[src/rtl/sorter_pkg.sv]
// Shared definitions for the weight-sorter feed path: sorter widths and
// the feed arbiter state encoding.
package sorter_pkg;

    localparam int unsigned WEIGHT_W   = 12;
    localparam int unsigned GRP_W      = 3;
    localparam int unsigned NUM_GROUPS = 6;

    typedef enum logic [1:0] {
        S_IDLE   = 2'd0,
        S_HOLD   = 2'd1,
        S_GAP    = 2'd2,
        S_REPORT = 2'd3
    } state_e;

endpackage

[src/rtl/rr_picker.sv]
// Combinational round-robin select: grants the first requester strictly
// after ptr, wrapping. ptr must be < N.
module rr_picker #(
    parameter int unsigned N    = 4,
    parameter int unsigned ID_W = 2
) (
    input  logic [N-1:0]    req,
    input  logic [ID_W-1:0] ptr,
    output logic [N-1:0]    grant,
    output logic [ID_W-1:0] id,
    output logic            any
);

    logic            hi_any;
    logic            lo_any;
    logic [ID_W-1:0] hi_id;
    logic [ID_W-1:0] lo_id;

    // Lowest index above ptr wins; otherwise wrap to the lowest index at/below ptr.
    always_comb begin
        hi_any = 1'b0;
        lo_any = 1'b0;
        hi_id  = '0;
        lo_id  = '0;
        for (int unsigned i = 0; i < N; i++) begin
            if (req[i]) begin
                if (i > int'(ptr)) begin
                    if (!hi_any) begin
                        hi_any = 1'b1;
                        hi_id  = ID_W'(i);
                    end
                end else if (!lo_any) begin
                    lo_any = 1'b1;
                    lo_id  = ID_W'(i);
                end
            end
        end
    end

    always_comb begin
        any   = hi_any | lo_any;
        id    = hi_any ? hi_id : lo_id;
        grant = '0;
        if (any) begin
            grant[id] = 1'b1;
        end
    end

endmodule

[src/rtl/sorter_feed_arbiter.sv]
// Round-robin feed of NUM_REQ weigh stations into one shared weight sorter.
// Optional per-feeder served counters: SORTER_FEED_ARBITER_STATS_EN.
module sorter_feed_arbiter #(
    parameter int unsigned NUM_REQ     = 4,
    parameter int unsigned ID_W        = 2,
    parameter int unsigned WEIGHT_W    = sorter_pkg::WEIGHT_W,
    parameter int unsigned GRP_W       = sorter_pkg::GRP_W,
    parameter int unsigned HOLD_CYCLES = 2,
    parameter int unsigned GAP_CYCLES  = 2
) (
    input  logic                         clk,
    input  logic                         reset,
    input  logic [NUM_REQ-1:0]           req_valid,
    input  logic [NUM_REQ*WEIGHT_W-1:0]  req_weight,
    output logic [NUM_REQ-1:0]           req_ready,
    output logic [WEIGHT_W-1:0]          sort_in,
    input  logic [GRP_W-1:0]             sort_currgrp,
    output logic                         busy,
    output logic                         result_valid,
    output logic [ID_W-1:0]              result_id,
    output logic [GRP_W-1:0]             result_grp,
    output logic                         drop_pulse,
    output logic [NUM_REQ*8-1:0]         served_cnt
);

    import sorter_pkg::*;

    localparam int unsigned CNT_MAX = (HOLD_CYCLES > GAP_CYCLES) ? HOLD_CYCLES : GAP_CYCLES;
    localparam int unsigned CNT_W   = $clog2(CNT_MAX + 1);

    state_e               state_q, state_d;
    logic [CNT_W-1:0]     cnt_q, cnt_d;
    logic [WEIGHT_W-1:0]  weight_q, weight_d;
    logic [ID_W-1:0]      id_q, id_d;
    logic [ID_W-1:0]      ptr_q, ptr_d;
    logic [WEIGHT_W-1:0]  sort_in_q, sort_in_d;
    logic                 result_valid_q, result_valid_d;
    logic [ID_W-1:0]      result_id_q, result_id_d;
    logic [GRP_W-1:0]     result_grp_q, result_grp_d;
    logic                 drop_q, drop_d;

    logic [NUM_REQ-1:0]   pick_grant;
    logic [ID_W-1:0]      pick_id;
    logic                 pick_any;
    logic [WEIGHT_W-1:0]  pick_weight;

    rr_picker #(
        .N    (NUM_REQ),
        .ID_W (ID_W)
    ) u_picker (
        .req   (req_valid),
        .ptr   (ptr_q),
        .grant (pick_grant),
        .id    (pick_id),
        .any   (pick_any)
    );

    always_comb begin
        pick_weight = '0;
        for (int unsigned i = 0; i < NUM_REQ; i++) begin
            if (pick_grant[i]) begin
                pick_weight = req_weight[i*WEIGHT_W +: WEIGHT_W];
            end
        end
    end

    always_ff @(posedge clk) begin
        if (reset) begin
            state_q        <= S_IDLE;
            cnt_q          <= '0;
            weight_q       <= '0;
            id_q           <= '0;
            ptr_q          <= ID_W'(NUM_REQ - 1);
            sort_in_q      <= '0;
            result_valid_q <= 1'b0;
            result_id_q    <= '0;
            result_grp_q   <= '0;
            drop_q         <= 1'b0;
        end else begin
            state_q        <= state_d;
            cnt_q          <= cnt_d;
            weight_q       <= weight_d;
            id_q           <= id_d;
            ptr_q          <= ptr_d;
            sort_in_q      <= sort_in_d;
            result_valid_q <= result_valid_d;
            result_id_q    <= result_id_d;
            result_grp_q   <= result_grp_d;
            drop_q         <= drop_d;
        end
    end

    // sort_in is registered, so it is loaded on the transition into HOLD
    // and cleared on the transition out of it.
    always_comb begin
        state_d        = state_q;
        cnt_d          = cnt_q;
        weight_d       = weight_q;
        id_d           = id_q;
        ptr_d          = ptr_q;
        sort_in_d      = '0;
        result_valid_d = 1'b0;
        result_id_d    = result_id_q;
        result_grp_d   = result_grp_q;
        drop_d         = 1'b0;
        unique case (state_q)
            S_IDLE: begin
                if (pick_any) begin
                    id_d     = pick_id;
                    ptr_d    = pick_id;
                    weight_d = pick_weight;
                    if (pick_weight != '0) begin
                        state_d   = S_HOLD;
                        cnt_d     = CNT_W'(HOLD_CYCLES - 1);
                        sort_in_d = pick_weight;
                    end else begin
                        drop_d = 1'b1;
                    end
                end
            end
            S_HOLD: begin
                if (cnt_q == '0) begin
                    state_d = S_GAP;
                    cnt_d   = CNT_W'(GAP_CYCLES - 1);
                end else begin
                    cnt_d     = cnt_q - CNT_W'(1);
                    sort_in_d = weight_q;
                end
            end
            S_GAP: begin
                if (cnt_q == '0) begin
                    state_d        = S_REPORT;
                    result_valid_d = 1'b1;
                    result_id_d    = id_q;
                    result_grp_d   = sort_currgrp;
                end else begin
                    cnt_d = cnt_q - CNT_W'(1);
                end
            end
            S_REPORT: begin
                state_d = S_IDLE;
            end
            default: begin
                state_d = S_IDLE;
            end
        endcase
    end

    always_comb begin
        req_ready = (state_q == S_IDLE) ? pick_grant : '0;
        busy      = (state_q != S_IDLE);
    end

    assign sort_in      = sort_in_q;
    assign result_valid = result_valid_q;
    assign result_id    = result_id_q;
    assign result_grp   = result_grp_q;
    assign drop_pulse   = drop_q;

`ifdef SORTER_FEED_ARBITER_STATS_EN
    logic [NUM_REQ*8-1:0] served_q, served_d;

    always_comb begin
        served_d = served_q;
        if (result_valid_d) begin
            for (int unsigned i = 0; i < NUM_REQ; i++) begin
                if (id_q == ID_W'(i) && served_q[i*8 +: 8] != 8'hFF) begin
                    served_d[i*8 +: 8] = served_q[i*8 +: 8] + 8'd1;
                end
            end
        end
    end

    always_ff @(posedge clk) begin
        if (reset) begin
            served_q <= '0;
        end else begin
            served_q <= served_d;
        end
    end

    assign served_cnt = served_q;
`else
    assign served_cnt = '0;
`endif

endmodule

[config.mk]
export PLATFORM = ihp-sg13g2
export DESIGN_NAME = sorter_feed_arbiter
export DESIGN_NICKNAME = d
export VERILOG_FILES = /design/src/rtl/sorter_pkg.sv /design/src/rtl/rr_picker.sv /design/src/rtl/sorter_feed_arbiter.sv
export SDC_FILE = /design/constraint.sdc
export NUM_CORES = 1
export LEC_CHECK = 0
export BUFFER_PORTS_ARGS = -buffer_cell sg13g2_buf_4
export CELL_PAD_IN_SITES_DETAIL_PLACEMENT = 0
export CELL_PAD_IN_SITES_GLOBAL_PLACEMENT = 1
export CORE_ASPECT_RATIO = 0.7
export CORE_MARGIN = 20
export CORE_UTILIZATION = 40
export DETAILED_ROUTE_END_ITERATION = 7
export GPL_ROUTABILITY_DRIVEN = 0
export PLACE_DENSITY = 0.85
export RECOVER_POWER = 100
export SYNTH_ARGS = -nofsm -noshare
export SYNTH_HDL_FRONTEND = slang
export SYNTH_SLANG_ARGS = --single-unit
[constraint.sdc]
create_clock -name clk -period 4.9 [get_ports clk]
set_clock_uncertainty 0.2 [all_clocks]
set_input_delay 0.98 -clock clk [delete_from_list [all_inputs] [get_ports clk]]
set_output_delay 0.98 -clock clk [all_outputs]
set_load 0.02 [all_outputs]
# Word level (Yosys, flattened, before mapping)
# Index checks and enable logic that the tools add are counted.
# totals
word_cells,93
register_bits,39
# op_classes
n_bitwise,4
n_lt_le_gt_ge,5
mux,53
eq_ne,8
add_sub_neg,1
reduce_logical,12
# ops
cell,count
2-to-1 mux 12 bit,7
2-to-1 mux 2 bit,22
one-hot mux 12 bit (2 select lines),1
2-to-1 mux 1 bit,18
nonzero test 12 bit,1
"inequality test 2 bit, second input constant",5
2-to-1 mux 4 bit,2
one-hot mux 2 bit (4 select lines),1
AND reduction 4 bit,2
one-hot mux 2 bit (3 select lines),1
"== test 2 bit, second input constant",2
"> comparator 2 bit, first input constant",2
logical NOT 2 bit,2
AND reduction 2 bit,2
"< comparator 2 x 3 -> 1 bit, second input constant",1
inverter 1 bit,3
nonzero test 3 bit,1
OR reduction 3 bit,1
demux 1 bit (select 2 bit),1
"== test 2 x 1 -> 1 bit, second input constant",1
">= comparator 2 x 1 -> 1 bit, second input constant",1
"> comparator 1 x 2 -> 1 bit, first input constant",1
nonzero test 2 bit,1
OR reduction 2 bit,1
other kinds (3),3

# Longest topological paths before layout
# depth
depth_word,24
ltp_mapped,10
depth_no_buf,8

# By module
# From an unflattened synthesis, not the netlist that was laid out.
# hier_totals
cells_unflattened,341
area_unflattened_um2,4677.1
# by_module_without_submodules
mod,instances,area_per_inst_um2,cells_each
sorter_feed_arbiter,1,4321.6,310
rr_picker,1,355.6,31

# Worst setup path before layout
# Ideal clock, no wire load.
# synth_path
path_kind,input port to output port
from,input req_valid[0]
to,output req_ready[2]
arrival_time_ns,1.764
stages,7
setup_slack_ns,1.956
t_required_ns,3.720
path_cell_list,buf_16 -> or2_2 -> a22oi_1 -> and2_1 -> buf_8 -> nand2_1 -> nor2_1
# synth_via
elab_chain_cells,17
elab_cells_between_ends,25
classes_between,order compare (2); mux (21); bitwise (1); reduce/logical (1)
# synth_rtl
item,line_no,rtl
"start, declared",sorter_feed_arbiter.sv:13,"input logic [NUM_REQ-1:0] req_valid,"
2-to-1 mux 1 bit *,rr_picker.sv:26,if (req[i]) begin
2-to-1 mux 1 bit,rr_picker.sv:32,end else if (!lo_any) begin
2-to-1 mux 2 bit,rr_picker.sv:27,if (i > int'(ptr)) begin
2-to-1 mux 2 bit,rr_picker.sv:26,
2-to-1 mux 2 bit,rr_picker.sv:32,
2-to-1 mux 2 bit,rr_picker.sv:27,
2-to-1 mux 2 bit,rr_picker.sv:26,
2-to-1 mux 2 bit,rr_picker.sv:32,
2-to-1 mux 2 bit,rr_picker.sv:27,
2-to-1 mux 2 bit,rr_picker.sv:26,
2-to-1 mux 2 bit,rr_picker.sv:42,id = hi_any ? hi_id : lo_id;
< comparator 2 x 3 -> 1 bit (not written as such) or >= comparator 2 x 1 -> 1 bit (tied branches),rr_picker.sv:45,grant[id] = 1'b1;
logical AND 1 bit (not written as such),rr_picker.sv:45,
2-to-1 mux 1 bit (not written as such),rr_picker.sv:45,
demux 1 bit (select 2 bit),rr_picker.sv:45,
2-to-1 mux 4 bit *,rr_picker.sv:44,if (any) begin
2-to-1 mux 4 bit *,sorter_feed_arbiter.sv:150,req_ready = (state_q == S_IDLE) ? pick_grant : '0;
"end, declared",sorter_feed_arbiter.sv:15,"output logic [NUM_REQ-1:0] req_ready,"
# Every way passes the cells marked *; elsewhere a longest branch is shown, timed or not.

# Worst setup path after layout
# Ends and elaborated chain as after synthesis.

==> impl_metrics.tcl <==
set metrics [dict create \
    design.portCount 113 \
    timing.fmax_ghz 0.314 \
    finish.net_count 501 \
    final_hpwl_dp_mm 9.87 \
    tritoncts "built" \
    r2r_start "ptr_q[1]" \
    portion_of_total_power_attributed_to_sequential_cells_pct 51.4 \
    crit_path_end_kind "output pin" \
    grt_setup_unrepaired "false" \
    rows 22 \
    pwr-share-comb_pct 36.3 \
    number_of_global_route_vias_before_repair 2472 \
    critPathBufInv 3 \
    place.detailed.instances 433 \
    post-route-cell-area_um2 5760 \
    drt_pre_antenna_iters 4 \
    number_of_synthesized_register_bits 39 \
    cts_buffers 9 \
    timing.max_slew.rel_slack_pct 89.7 \
    number_of_tap_instances 0 \
    timing.critical_path.mode_cell "buf_1" \
    cts_sinks 39 \
    min-delay-start "cnt_q[1]" \
    root_buffer "buf_4" \
    worst_hold_slack_ns 0.0927 \
    vias 2339 \
    internal_power_w 0.000770 \
    postCtsSetupRepairBufs 0 \
    power.density_cell_area_nw_per_um2 196 \
    synth_top_flop_cell "dfrbpq_1" \
    synth.cell_area_um2 4490 \
    die_height_um 129 \
    yosys.cell_types.count 36 \
    clockPowerShare_pct 12.2 \
    grt_first_pass_wirelength_mm 17.5 \
    irDropWorstVdd_uv 2500 \
    final.fill_count 648 \
    drc 0 \
    worstPathCellList "buf_1, buf_1, or2_2, a22oi_1, and2_1, nand2_1, nor2_1, buf_1" \
    cts_repair_resize_count 0 \
    timing.critical_path.fanout_max 6 \
    coreArea_um2 10500 \
    count_of_endpoints_failing_hold_in_the_final_timing_report 0 \
    cts_hold_buf 0 \
    first_iter_violations 72 \
    report.final.slew_viol_count 0 \
    setup_viol 0 \
    tightestPinTransition_ns 0.259 \
    fanout_violations 0 \
    number_of_buffers_added_on_ports 80 \
    critPathKind "input pin to output pin" \
    clock_tree.htree_level_count 3 \
    share_of_cells_above_drive_strength_1_pct 15.3 \
    floorplan.die.width_um 167 \
    postSynthCellCount 313 \
    cp.arrival_ns 2.01 \
    clk_pin_slew_ns 0.04 \
    result_of_the_run "finished, final reports clean" \
    globalRouteOverflowTotal 0 \
    timing.critical_path.slowest_cell_delay_ns 0.18 \
    layout_min_cycle_time_ns 3.19 \
    hold_path_class "flop to flop" \
    grt_usage_pct 7.36 \
    ys.warnings.count 1 \
    path_delay_family "simple AND/OR/NAND/NOR gates" \
    post-route-util_pct 54.9 \
    fin_crit_sh_pct 65.0 \
    critPathLaunch "req_valid[0]" \
    number_of_antenna_violations_at_the_first_check_in_global_routing 0 \
    initial_core_util_pct 42.8 \
    power.net_switching_w 0.000358 \
    mapped_avg_cell_area_um2 14.4 \
    antenna_cells_inserted 0 \
    area_delta_synth_final_pct 28.3 \
    required_ns 3.72 \
    clockBufferDepth 2 \
    routed_wire_length_per_instance_um 25.9 \
    totalNegativeSetupSlack_ns 0 \
    maxCapViolCount 0 \
    final_antenna_net_count 0 \
    slowest_stage "or2_2" \
    register_area_share_after_synthesis_pct 42.5 \
    total_leakage_power_nw 313 \
    clkLatencyLatePin_ns 0.23 \
    route.detailed.vias_per_inst 5.28 \
    stdcell_count 443 \
    totalWireLength_mm 11.5 \
    switching_share_pct 31.7 \
    dpl_cell_area_um2 5840 \
    critical_path.startpoint_type "input pin" \
    die-area_um2 21400 \
    grt_max_degree 9 \
]
[worst min-delay path: cells and delay by family (launching register included)]
kind             cells  cell delay, ns
AO/OA/AOI/OAI        1            0.03
AND/OR/NAND/NOR      1            0.04
flip-flops           1            0.19
[stage by stage]
stage	worst slack, ns	total power (W)
4_1_cts	1.76	0.00117
6_report	1.71	0.00113
2_1_floorplan	1.96	0.000878
5_1_grt	1.57	0.00120
3_5_place_dp	1.76	0.00103
3_3_place_gp	1.79	0.00102
[cell families after synthesis]
kind of cell / count (synthesis) / synth area share (%)
other: 2 / 0.323
DFF: 39 / 42.5
muxes: 5 / 2.06
buffers and inverters: 57 / 11.1
AOI/OAI and AO/OA: 86 / 19.7
and+or+nand+nor: 123 / 23.9
xor gates and xnor gates: 1 / 0.323
[synth_stat cells (3+ instances only)]
cell	count	area, µm²
nor4_1	4	43.5
a21o_1	9	114
dfrbpq_1	39	1910
nor2_1	13	94.3
buf_1	40	290
o21ai_1	16	145
nand2_1	52	377
buf_8	3	70.8
and3_1	4	50.8
and2_1	15	136
nand3b_1	3	38.1
nand2b_1	10	90.7
a21oi_1	41	372
a22oi_1	10	108
mux2_1	4	72.6
nor2b_1	6	54.4
a221oi_1	9	131
nand3_1	5	45.4
inv_1	9	49.0
[power groups by stage]
stage	Combinational (W)	Sequential, W	Clock [W]
floorplan	0.000281	0.000597	0
global placement	0.000436	0.000585	0
detailed placement	0.000441	0.000588	0
CTS	0.000442	0.000582	0.000142
global route	0.000458	0.000586	0.000154
finish	0.000410	0.000580	0.000138
[cell usage in the layout, fill, tap and decap left out, drive strengths merged]
master,count
and2,15
a221oi,9
nand3,5
buf,107
a21o,9
xor2,1
tielo,32
a21oi,42
nor3,1
dfrbpq,39
or4,1
or2,3
inv,11
nand2b,10
nand3b,3
o21ai,16
nor2,13
nor4,4
a22oi,10
tiehi,39
nand2,52
and3,4
and4,3
nor2b,8
mux2,5
nand4,1
[flip-flops by register name (all words and copies together) (netlist names)]
signal	cells
sort_in	12
weight_q	12
result_grp	3
cnt_q	2
id_q	2
ptr_q	2
result_id	2
state_q	2
drop_pulse	1
result_valid	1
[cell type report]
cell class	instances	area (µm²)	area share [%]
Inverter	10	56.2	0.976
Clock buffer	9	131	2.27
Tie cell	71	515	8.94
Multi-Input combinational cell	215	2050	35.6
Clock inverter	1	5.44	0.0944
Sequential cell	39	1910	33.1
Timing Repair Buffer	98	1100	19.0
[metal layers]
| metal | track usage (%) | vias up | wire length, µm |
|---|---|---|---|
| Metal1 | - | 1264 | - |
| Metal2 | 18.5 | 1045 | 6250 |
| Metal3 | 11.9 | 25 | 5110 |
| Metal4 | 0 | 5 | 70 |
| Metal5 | 0 | - | 28 |
[final timing paths]
path	slack [ns]	depth (start not counted)	endpoint
hold / removal	0.09	2	cnt_q[1]
setup / recovery	1.71	8	req_ready[2]
setup reg to reg	2.60	10	state_q[0]
hold reg to reg	0.09	2	cnt_q[1]
No activity file was read; power rests on OpenSTA's default activity.
